File: config.mk
export PLATFORM = ihp-sg13g2
export DESIGN_NAME = mode_select
export DESIGN_NICKNAME = d
export VERILOG_FILES = /design/src/rtl/mode_select.sv
export SDC_FILE = /design/constraint.sdc
export NUM_CORES = 1
export LEC_CHECK = 0
export ABC_CLOCK_PERIOD_IN_PS = 1170
export BUFFER_PORTS_ARGS = -buffer_cell sg13g2_buf_2
export CORE_ASPECT_RATIO = 1.25
export CORE_UTILIZATION = 54
export DETAILED_ROUTE_END_ITERATION = 10
export GPL_TIMING_DRIVEN = 0
export PLACE_DENSITY = 0.75
export SYNTH_ARGS = -nofsm -noshare
export SYNTH_HDL_FRONTEND = slang
export SYNTH_SLANG_ARGS = --single-unit
File: constraint.sdc
create_clock -name clk -period 1.17 [get_ports clk]
set_clock_uncertainty 0.05 [all_clocks]
set_input_delay 0.117 -clock clk [delete_from_list [all_inputs] [get_ports clk]]
set_output_delay 0.117 -clock clk [all_outputs]
set_load 0.05 [all_outputs]
File: src/rtl/mode_select.sv
// Two-button mode selector: synchronise, debounce and auto-repeat next/prev buttons,
// then step a registered mode index with wrap/saturate, enable gate and direct load.
module mode_select #(
    parameter int NUM_MODES       = 4,
    parameter int MODE_W          = $clog2(NUM_MODES),
    parameter int RESET_MODE      = 0,
    parameter int DEBOUNCE_CYCLES = 250000,
    parameter int REPEAT_DELAY    = 0,
    parameter int REPEAT_PERIOD   = 25000000,
    parameter int WRAP            = 1
) (
    input  logic              clk,
    input  logic              rst,
    input  logic              ena,
    input  logic              btn_next,
    input  logic              btn_prev,
    input  logic              load,
    input  logic [MODE_W-1:0] load_value,
    output logic [MODE_W-1:0] mode_out,
    output logic              mode_changed
);

    localparam int DB_W   = $clog2(DEBOUNCE_CYCLES + 1);
    localparam int HOLD_W = $clog2(REPEAT_DELAY + REPEAT_PERIOD + 1);

    localparam logic [DB_W-1:0]   DB_LAST   = DB_W'(DEBOUNCE_CYCLES - 1);
    localparam logic [DB_W-1:0]   DB_ONE    = DB_W'(1);
    localparam logic [HOLD_W-1:0] HOLD_ONE  = HOLD_W'(1);
    localparam logic [HOLD_W-1:0] RD_V      = HOLD_W'(REPEAT_DELAY);
    localparam logic [HOLD_W-1:0] HOLD_TOP  = HOLD_W'(REPEAT_DELAY + REPEAT_PERIOD - 1);
    localparam logic [MODE_W-1:0] LAST_MODE = MODE_W'(NUM_MODES - 1);
    localparam logic [MODE_W-1:0] RST_MODE  = MODE_W'(RESET_MODE);
    localparam logic [MODE_W-1:0] MODE_ONE  = MODE_W'(1);
    localparam logic [MODE_W:0]   NM_EXT    = (MODE_W + 1)'(NUM_MODES);
    localparam bit                REPEAT_ON = (REPEAT_DELAY > 0);

    // Index 0 is the next button, index 1 the prev button.
    logic [1:0]        raw_s;
    logic [1:0]        sync1_r;
    logic [1:0]        sync2_r;
    logic [1:0]        deb_r;
    logic [1:0]        deb_d_r;
    logic [1:0]        armed_r;
    logic [1:0]        valid_r;
    logic [DB_W-1:0]   db_cnt_r   [2];
    logic [HOLD_W-1:0] hold_cnt_r [2];
    logic [1:0]        event_s;
    logic              both_held_s;
    logic [MODE_W-1:0] mode_r;
    logic [MODE_W-1:0] mode_nx_s;
    logic              changed_r;

    assign raw_s        = {btn_prev, btn_next};
    assign both_held_s  = deb_r[0] & deb_r[1];
    assign mode_out     = mode_r;
    assign mode_changed = changed_r;

    // Synchroniser, debounce, arming and hold counters for both buttons.
    always_ff @(posedge clk) begin
        if (rst) begin
            sync1_r <= 2'b00;
            sync2_r <= 2'b00;
            deb_r   <= 2'b00;
            deb_d_r <= 2'b00;
            armed_r <= 2'b00;
            valid_r <= 2'b00;
            for (int i = 0; i < 2; i++) begin
                db_cnt_r[i]   <= '0;
                hold_cnt_r[i] <= '0;
            end
        end else begin
            sync1_r <= raw_s;
            sync2_r <= sync1_r;
            deb_d_r <= deb_r;
            valid_r <= {valid_r[0], 1'b1};
            for (int i = 0; i < 2; i++) begin
                if (sync2_r[i] != deb_r[i]) begin
                    if (db_cnt_r[i] == DB_LAST) begin
                        deb_r[i]    <= sync2_r[i];
                        db_cnt_r[i] <= '0;
                    end else begin
                        db_cnt_r[i] <= db_cnt_r[i] + DB_ONE;
                    end
                end else begin
                    db_cnt_r[i] <= '0;
                end
                // A button held through reset must be seen released before it may step.
                if (valid_r[1] && !deb_r[i] && !sync2_r[i]) begin
                    armed_r[i] <= 1'b1;
                end
                if (!deb_r[i] || !ena || both_held_s) begin
                    hold_cnt_r[i] <= '0;
                end else if (hold_cnt_r[i] == HOLD_TOP) begin
                    hold_cnt_r[i] <= RD_V;
                end else begin
                    hold_cnt_r[i] <= hold_cnt_r[i] + HOLD_ONE;
                end
            end
        end
    end

    // Press (debounced rising edge) or auto-repeat event per button.
    always_comb begin
        event_s = 2'b00;
        for (int i = 0; i < 2; i++) begin
            if (armed_r[i] && deb_r[i] && !deb_d_r[i]) begin
                event_s[i] = 1'b1;
            end else if (REPEAT_ON && armed_r[i] && deb_r[i] && hold_cnt_r[i] == RD_V) begin
                event_s[i] = 1'b1;
            end else begin
                event_s[i] = 1'b0;
            end
        end
    end

    // Next-mode selection in priority order: load, enable, conflict, next, prev.
    always_comb begin
        mode_nx_s = mode_r;
        if (load) begin
            if ({1'b0, load_value} >= NM_EXT) begin
                mode_nx_s = LAST_MODE;
            end else begin
                mode_nx_s = load_value;
            end
        end else if (!ena) begin
            mode_nx_s = mode_r;
        end else if ((event_s[0] && event_s[1]) || both_held_s) begin
            mode_nx_s = mode_r;
        end else if (event_s[0]) begin
            if (mode_r == LAST_MODE) begin
                mode_nx_s = (WRAP != 0) ? '0 : mode_r;
            end else begin
                mode_nx_s = mode_r + MODE_ONE;
            end
        end else if (event_s[1]) begin
            if (mode_r == '0) begin
                mode_nx_s = (WRAP != 0) ? LAST_MODE : mode_r;
            end else begin
                mode_nx_s = mode_r - MODE_ONE;
            end
        end else begin
            mode_nx_s = mode_r;
        end
    end

    // Mode register and its change pulse.
    always_ff @(posedge clk) begin
        if (rst) begin
            mode_r    <= RST_MODE;
            changed_r <= 1'b0;
        end else begin
            mode_r    <= mode_nx_s;
            changed_r <= (mode_nx_s != mode_r);
        end
    end

endmodule

==> results.toml, run 1 <==
[clock_network]
cts.clk_slew.worst_paths_ns = 0.05
insertion_delay_ns = 0.24
clock-sinks = 51
clk_root_buffer_cell = "buf_4"
cts_max_level = 3
cts_buffers = 9
clk_path_buf_depth = 2
tritoncts = "built"

[critical_path]
worst_ep_required_time_ns = 1.21
criticalPathCategory = "reg2reg"
crit_slowest_cell = "mux2_1"
reg2reg_from = "db_cnt_r[0][3]$_SDFF_PP0_"
rr_endpoint = "db_cnt_r[0][17]$_SDFF_PP0_"
worstPathCellList = "nand4_1 -> buf_2 -> buf_8 -> nor4_2 -> mux2_1 -> nor4_2"
critical_path_peak_fanout = 4
arrival_ns = 1.27
startpoint_type = "flip-flop"
r2r_cells = 6
slowest_delay_ns = 0.22
cp-end-kind = "flip-flop"
cpMostUsedCell = "nor4_2"
r2r_slack_ns = -0.07

[floorplan]
tap_cells = 0
die_y_um = 139
core_um2 = 8430
ios = 11
die_w_um = 118
start_util_pct = 55.0
dieArea_um2 = 16300
std_cell_rows = 27

[cells_and_area]
multiInputGateArea_um2 = 2120
final_cell_mix = "buf_1 (54), tiehi (51), nor3_1 (29), dfrbpq_1 (29), xnor2_1 (25)"
regArea_um2 = 2540
area_growth_pct = 33.3
nNetsFinal = 405
layout_commonest_cell = "buf_1"
final_core_util_pct = 73.4
antenna_cells = 0
final_cells = 400
fill_cells = 360
drive_above_1_share_pct = 21.5

[drt]
dr.pass1.iters = 4
wl_per_cell_um = 20.6
drt-initial-drc-count = 166
via_count = 2200
top_layer_used = "Metal4"
wirelength_um = 8220
wl_metal2_um = 5060
wl_metal4_um = 402
drc = 0
vias_per_cell = 5.50
wl_metal3_um = 2760
final_antenna_net_count = 0

[pwr]
total_power_mw = 3.17
power.switching_uw = 464
switching_share_pct = 14.6
p_per_area_nw_per_um2 = 513
p_leak_nw = 176
peakVddDrop_uv = 3320
pwr-share-comb_pct = 3.2
seqPwrFrac_pct = 75.1
p_clk_share_pct = 21.7
internal-power_mw = 2.71

[yosys]
synth_seq_cells = 51
synthCells = 255
syn_area_per_cell_um2 = 18.2
syn_area_um2 = 4640
yosys_warnings = 1
synth_cell_types = 30
yosysSeqAreaShare_pct = 53.9

[outcome]
status = "complete, but fails checks"
violations = "setup timing"

[timing]
final-max-slew-violation-count = 0
setup_ws_ns = -0.0654
drv_fanout = 0
period_minus_slack_ns = 1.24
worst_pin_slew_ns = 0.234
setup_viol = 9
hold_viol = 0
fin_crit_sh_pct = 106
grt_setup_unrepaired = "yes"
max_freq_mhz = 809
slew_headroom_pct = 90.7

[global_routing]
grt_use_total_pct = 6.49
grt_overflow = 0
antenna_found_initial = 0
grt_pass1_vias = 1975
grt_pass1_wl_um = 11900
grt_max_degree = 9

[placed_design]
globalplace.congestion = 0.445
dp_hpwl_um = 4970
dp.cells = 323
io_buffers = 10

[min_path]
hp-start = "load_value[0]"
hold_depth = 3
holdPathEnd = "mode_out[0]$_SDFF_PP0_"
hold_class = "in2reg"

[flow_run]
cap_violations = 0
## routing by layer
| metal | vias up | global-route usage, % |
|---|---|---|
| Metal4 | 0 | 0 |
| Metal2 | 958 | 19.7 |
| Metal5 | - | 0 |
| Metal1 | 1170 | - |
| Metal3 | 72 | 7.73 |
## synth_stat cells
library cell	count	area, µm²
xnor2_1	25	363
nor3_2	1	16.3
a21oi_1	4	36.3
or3_1	1	12.7
a221oi_1	2	29.0
nand2b_1	2	18.1
buf_1	5	36.3
and4_1	4	58.1
nand4_1	8	87.1
nand3b_1	4	50.8
nand2_1	12	87.1
nor4_1	15	163
nand3_1	15	136
buf_2	2	18.1
nor2b_1	11	99.8
mux2_1	6	109
o21ai_1	2	18.1
or4_1	1	14.5
xor2_1	8	116
nor3_1	31	281
and3_1	3	38.1
inv_1	14	76.2
or2_2	1	10.9
or2_1	1	9.07
nor4_2	2	43.5
and2_1	1	9.07
tiehi	1	7.26
nor2_1	20	145
dfrbpq_1	51	2500
buf_8	2	47.2
## how the worst max path moves through the flow
stage                            endpoint                  startpoint
2_1_floorplan  db_cnt_r[1][16]$_SDFF_PP0_   db_cnt_r[1][0]$_SDFF_PP0_
3_3_place_gp   db_cnt_r[1][16]$_SDFF_PP0_   db_cnt_r[1][0]$_SDFF_PP0_
3_5_place_dp   db_cnt_r[0][17]$_SDFF_PP0_   db_cnt_r[0][2]$_SDFF_PP0_
4_1_cts        db_cnt_r[1][17]$_SDFF_PP0_   db_cnt_r[1][1]$_SDFF_PP0_
5_1_grt        db_cnt_r[1][15]$_SDFF_PP0_  db_cnt_r[1][16]$_SDFF_PP0_
6_report       db_cnt_r[0][17]$_SDFF_PP0_   db_cnt_r[0][3]$_SDFF_PP0_
## final cells by class
| class | count | area share (%) |
|---|---|---|
| repair buffers | 81 | 12.6 |
| flip-flops and latches | 51 | 41.1 |
| clock buffers | 9 | 2.11 |
| tie cells | 51 | 5.99 |
| clock inverters | 5 | 0.440 |
| multi-input cells | 180 | 34.2 |
| plain buffers | 9 | 2.38 |
| inverters | 14 | 1.23 |
## flip-flops by register name (all words and copies together), names as in the netlist
name and cells:
mode_out 2, valid_r 2, armed_r 2, deb_d_r 2
deb_r 2, sync1_r 2, db_cnt_r 36, mode_changed 1
sync2_r 2
## cells by family after synthesis
| logic type | after synthesis | share of synthesized area (%) |
|---|---|---|
| buffers and inverters | 23 | 3.84 |
| AND/OR/NAND/NOR | 133 | 27.6 |
| AO/OA/AOI/OAI | 8 | 1.80 |
| other | 1 | 0.157 |
| flip-flops | 51 | 53.9 |
| multiplexers | 6 | 2.35 |
| XOR/XNOR | 33 | 10.3 |
## through the flow
stage / area (µm²) / setup TNS [ns] / setup WS (ns) / hold slack [ns]
final: 6180 / -0.286 / -0.0654 / 0.0502
after global routing: 6180 / -1.52 / -0.169 / 0.0274
after CTS: 5690 / -0.0326 / -0.0241 / 0.000941
after detailed placement: 5150 / -3.77 / -0.240 / 0.203
after global placement: 5090 / -0.725 / -0.110 / 0.199
after floorplan: 5000 / 0 / 0.00250 / 0.128
## repair_timing
item,CTS,global route
endpoints found under the hold margin,3,1
pin swaps,15,18
hold buffers,3,1
setup buffers,28,32
setup endpoints to repair,27,31
gates resized for setup,38,33
## worst max-delay path, delay by kind of cell (launching register included)
family	cells	cell delay, ns
buf+inv	2	0.18
mux	1	0.22
flops	1	0.20
simple gates	3	0.44
## power by group through the flow
stage,Sequential (mW),Combinational (mW),Clock (mW)
6_report,2.38,0.102,0.688
3_3_place_gp,2.41,0.0810,0
4_1_cts,2.38,0.0947,0.702
5_1_grt,2.38,0.113,0.777
3_5_place_dp,2.41,0.0851,0
2_1_floorplan,2.42,0.0479,0
(Power assumes the default switching activity.)
==> inputs of run 2 (changes only) <==
GPL_ROUTABILITY_DRIVEN = 0   (was default)
SETUP_SLACK_MARGIN = 0.4   (was default)
==> results.toml, run 2 (synthesis gave the netlist of run 1 again) <==
[floorplan]
dieArea_um2 = 16300
start_util_pct = 55.0
ios = 11
tap_cells = 0
std_cell_rows = 27
core_um2 = 8430
die_w_um = 118
die_y_um = 139

[critical_path]
worst_ep_required_time_ns = 1.21
criticalPathCategory = "reg2reg"
critical_path_peak_fanout = 3
arrival_ns = 1.25
slowest_delay_ns = 0.22
crit_slowest_cell = "dfrbpq_2"
worstPathCellList = "nand4_1 -> nor4_2 -> buf_2 -> mux2_1 -> nor4_2"
cp_top_family = "simple AND/OR/NAND/NOR gates"
cpMostUsedCell = "nor4_2"
critPathBufInv = 1
reg2reg_from = "db_cnt_r[1][10]$_SDFF_PP0_"
cp-end-kind = "flip-flop"
r2r_cells = 5
rr_endpoint = "db_cnt_r[1][17]$_SDFF_PP0_"
startpoint_type = "flip-flop"
r2r_slack_ns = -0.04

[cells_and_area]
antenna_cells = 0
largest-register = "db_cnt_r"
drive_above_1_share_pct = 38.5
final_area_um2 = 7000
final_core_util_pct = 83.1
area_growth_pct = 51.0
largest_register_ffs = 36
final_cell_mix = "buf_1 (54), tiehi (51), dfrbpq_2 (39), nor3_2 (29), xnor2_1 (25)"
nNetsFinal = 421
layout_commonest_cell = "buf_1"

[drt]
wl_metal2_um = 5910
wirelength_um = 9810
via_count = 2424
final_antenna_net_count = 0
wl_metal3_um = 3210
wl_metal4_um = 687
vias_per_cell = 5.80
drt-initial-drc-count = 137
drc = 0
wl_per_cell_um = 23.5
dr.pass1.iters = 5

[outcome]
status = "complete, but fails checks"
violations = "setup timing"

[clock_network]
clock-sinks = 51
cts.clk_slew.worst_paths_ns = 0.06
clk_path_buf_depth = 2
cts_buffers = 9
cts_max_level = 3
tritoncts = "built"
insertion_delay_ns = 0.24
clk_root_buffer_cell = "buf_4"

[timing]
drv_fanout = 0
fin_crit_sh_pct = 103
period_minus_slack_ns = 1.21
hold_ws_ns = 0.0640
max_freq_mhz = 828
tns_ns = -0.401
grt_setup_unrepaired = "yes"
setup_viol = 14
slew_headroom_pct = 92.7
final-max-slew-violation-count = 0
hold_viol = 0
setup_ws_ns = -0.0380
worst_pin_slew_ns = 0.184

[global_routing]
metal2_usage_pct = 23.6
grt_pass1_vias = 2327
grt_use_total_pct = 7.85
grt_overflow = 0
gr-usage-metal3_pct = 9.40
antenna_found_initial = 0
grt_max_degree = 9
grt_pass1_wl_um = 14400
use_metal4_pct = 0.201
grt-busiest-layer = "Metal2"

[min_path]
hp-start = "load_value[0]"
holdPathEnd = "mode_out[0]$_SDFF_PP0_"
hold_class = "in2reg"
hold_depth = 3

[placed_design]
dp_slack_ns = -0.223
io_buffers = 10
dp_hpwl_um = 4860
place_area_um2 = 5290

[pwr]
peakVddDrop_uv = 2690
p_per_area_nw_per_um2 = 465
p_leak_nw = 150

[flow_run]
cap_violations = 0
## run 2: cell types whose count changed in the layout (fill, tap and decap cells not counted), moves of 8 or more
cell,previous run,this run
buf_16,2,10
dfrbpq_1,29,12
dfrbpq_2,22,39
nor2_1,20,10
nor2_2,0,10
nor3_1,29,3
nor3_2,3,29
## run 2: layer usage
metal / up-vias / part of all wire (%)
Metal1: 1204 / -
Metal4: 2 / 7.0
Metal5: - / 0
Metal3: 110 / 33
Metal2: 1108 / 60
## run 2: layout make-up
type | instances | area [µm²]
fill | 277 | 1430
buffer | 9 | 218
inverter | 14 | 76.2
multi-input combinational | 180 | 2350
clock buffer | 11 | 145
clock inverter | 5 | 27.2
timing repair buffer | 97 | 1240
tie | 51 | 370
sequential | 51 | 2570
## run 2: what timing repair did
item / 4_1_cts / 5_1_grt
pin swaps: 37 / 22
endpoints found under the setup margin: 43 / 43
hold buffers: 3 / 0
endpoints found under the hold margin: 4 / 0
gates resized for setup: 100 / 31
setup buffers: 59 / 17
## run 2: report_power, final
group          total, mW  internal (mW)  switching (mW)
clock              0.725          0.316           0.409
sequential          2.39           2.38          0.0103
combinational      0.140         0.0643          0.0755
total               3.25           2.76           0.495
## run 2: worst max path at each step
stage                                          start                          to  slack (ns)  cells after the start
after detailed placement  db_cnt_r[0][15]$_SDFF_PP0_  db_cnt_r[0][12]$_SDFF_PP0_       -0.22                      6
after floorplan           db_cnt_r[1][10]$_SDFF_PP0_  db_cnt_r[1][16]$_SDFF_PP0_        0.06                      4
after global routing      db_cnt_r[0][11]$_SDFF_PP0_  db_cnt_r[0][12]$_SDFF_PP0_       -0.09                      8
final                     db_cnt_r[1][10]$_SDFF_PP0_  db_cnt_r[1][17]$_SDFF_PP0_       -0.04                      5
after global placement     db_cnt_r[1][9]$_SDFF_PP0_  db_cnt_r[1][16]$_SDFF_PP0_       -0.07                      4
after CTS                  db_cnt_r[1][2]$_SDFF_PP0_  db_cnt_r[1][17]$_SDFF_PP0_        0.03                      6
## run 2: worst min-delay path: stages
cell	delay (ns)
buf_2	0.07
nand3_1	0.04
nand3_1	0.08
## run 2: metrics by stage
step	std cells	power, mW
floorplan	305	2.48
global placement	315	2.50
detailed placement	323	2.51
CTS	401	3.24
global route	418	3.34
finish	418	3.25
==> inputs of run 3 (changes only) <==
ABC_CLOCK_PERIOD_IN_PS = 1400   (was 1170)
CORE_UTILIZATION = 60   (was 54)
PLACE_DENSITY = 0.79   (was 0.75)
clock period = 1.4 ns   (was 1.17 ns; I/O delays follow)
==> results.toml, run 3 (synthesis gave the netlist of run 1 again) <==
[global_routing]
grt_use_total_pct = 9.10
grt_overflow = 0
grt_max_degree = 9
antenna_found_initial = 0
grt_pass1_wl_um = 15100
grt_pass1_vias = 2358

[critical_path]
cp-startpoint = "db_cnt_r[1][16]$_SDFF_PP0_"
r2r_cells = 9
arrival_ns = 1.43
rr_endpoint = "db_cnt_r[1][15]$_SDFF_PP0_"
cpMostUsedCell = "buf_1"
reg2reg_from = "db_cnt_r[1][16]$_SDFF_PP0_"
crit_slowest_cell = "dfrbpq_2"
worst_ep_required_time_ns = 1.46
cp-end-kind = "flip-flop"
slowest_delay_ns = 0.21
criticalPathCategory = "reg2reg"
critPathBufInv = 5
critical_path_peak_fanout = 2
startpoint_type = "flip-flop"
r2r_slack_ns = 0.03
worstPathCellList = "nand3_1 -> nor4_2 -> buf_1 -> buf_2 -> buf_2 -> buf_1 -> buf_1 -> and3_1 -> a221oi_1"
cp_top_family = "simple AND/OR/NAND/NOR gates"

[cells_and_area]
antenna_cells = 0
nNetsFinal = 424
largest_register_ffs = 36
layout_commonest_cell = "buf_1"
area_growth_pct = 44.5
largest-register = "db_cnt_r"
drive_above_1_share_pct = 32.3
fill_cells = 196
final_core_util_pct = 90.6
final_cell_mix = "buf_1 (66), tiehi (51), dfrbpq_2 (33)"

[pwr]
p_leak_nw = 100
peakVddDrop_uv = 2970
p_per_area_nw_per_um2 = 404

[min_path]
holdPathEnd = "sync1_r[0]$_SDFF_PP0_"
hold_class = "in2reg"
hp-start = "btn_next"
hold_depth = 2

[timing]
drv_fanout = 0
hold_ws_ns = 0.0218
hold_viol = 0
period_minus_slack_ns = 1.37
fin_crit_sh_pct = 97.8
grt_setup_unrepaired = "yes"
final-max-slew-violation-count = 0
tns_ns = 0
setup_viol = 0
max_freq_mhz = 731
worst_pin_slew_ns = 0.250
slew_headroom_pct = 90.0

[placed_design]
dp_hpwl_um = 4940
io_buffers = 10

[drt]
wl_per_cell_um = 27.5
wl_metal4_um = 1480
wl_metal2_um = 6550
vias_per_cell = 6.23
drc = 0
final_antenna_net_count = 0
wl_metal3_um = 3530
drt-initial-drc-count = 317
via_count = 2623
wirelength_um = 11600
dr.pass1.iters = 4

[clock_network]
clock-sinks = 51
insertion_delay_ns = 0.24
clk_path_buf_depth = 2
cts_max_level = 3
cts.clk_slew.worst_paths_ns = 0.06
cts_buffers = 9
clk_root_buffer_cell = "buf_4"
tritoncts = "built"

[floorplan]
die_y_um = 133
tap_cells = 0
dieArea_um2 = 15100
ios = 11
die_w_um = 114
std_cell_rows = 25
core_um2 = 7390
start_util_pct = 62.7

[flow_run]
cap_violations = 0

[outcome]
status = "finished, final reports clean"
-- run 3: cell types whose count changed in the layout (fill, tap and decap cells not counted), moves of 2 or more --
cell           change
buf_1             +12
nor2_1             +9
dfrbpq_2           -6
nor3_2             -4
buf_2              +2
dfrbpq_1           +6
nor2_2             -9
buf_4              -4
dlygate4sd3_1      -2
buf_16             -6
nor3_1             +4
-- run 3: per-stage QoR --
stage	std cells	area (µm²)	setup WS, ns	power [mW]
finish	421	6700	0.0311	2.70
floorplan	305	5030	0.289	2.07
global placement	315	5120	0.148	2.09
global route	421	6700	0.00221	2.76
CTS	393	6300	0.268	2.67
detailed placement	323	5180	0.0729	2.09
-- run 3: layout make-up --
type	instances	area, µm²	share of cell area [%]
Clock inverter	5	27.2	0.406
Tie cell	51	370	5.52
Clock buffer	11	145	2.17
Inverter	14	78.0	1.16
Buffer	9	165	2.46
Multi-Input combinational cell	180	2300	34.3
Timing Repair Buffer	100	1060	15.8
Sequential cell	51	2560	38.2
-- run 3: power breakdown --
part           switching, mW  internal [mW]  total, mW
Sequential           0.00851           1.98       1.99
Clock                  0.352          0.265      0.616
Combinational         0.0615         0.0335     0.0951
Total                  0.422           2.28       2.70
-- run 3: worst max path at each step --
| stage | cells after the start | slack [ns] | to |
|---|---|---|---|
| 2_1_floorplan | 4 | 0.29 | db_cnt_r[1][16]$_SDFF_PP0_ |
| 3_3_place_gp | 4 | 0.15 | db_cnt_r[1][16]$_SDFF_PP0_ |
| 3_5_place_dp | 7 | 0.07 | db_cnt_r[1][13]$_SDFF_PP0_ |
| 4_1_cts | 9 | 0.27 | db_cnt_r[1][15]$_SDFF_PP0_ |
| 5_1_grt | 9 | 0.002 | db_cnt_r[1][15]$_SDFF_PP0_ |
| 6_report | 9 | 0.03 | db_cnt_r[1][15]$_SDFF_PP0_ |
-- run 3: per-layer routing --
| metal | GRT usage, % | share of wire (%) | vias up |
|---|---|---|---|
| Metal1 | - | - | 1211 |
| Metal2 | 27.1 | 57 | 1225 |
| Metal3 | 9.93 | 31 | 187 |
| Metal4 | 1.36 | 13 | 0 |
| Metal5 | 0 | 0 | - |
-- run 3: timing repair --
action	CTS	global route
pin swaps	32	22
endpoints found under the hold margin	1	0
setup buffers	53	28
gates resized for setup	91	29
hold buffers	1	0
setup endpoints to repair	39	38
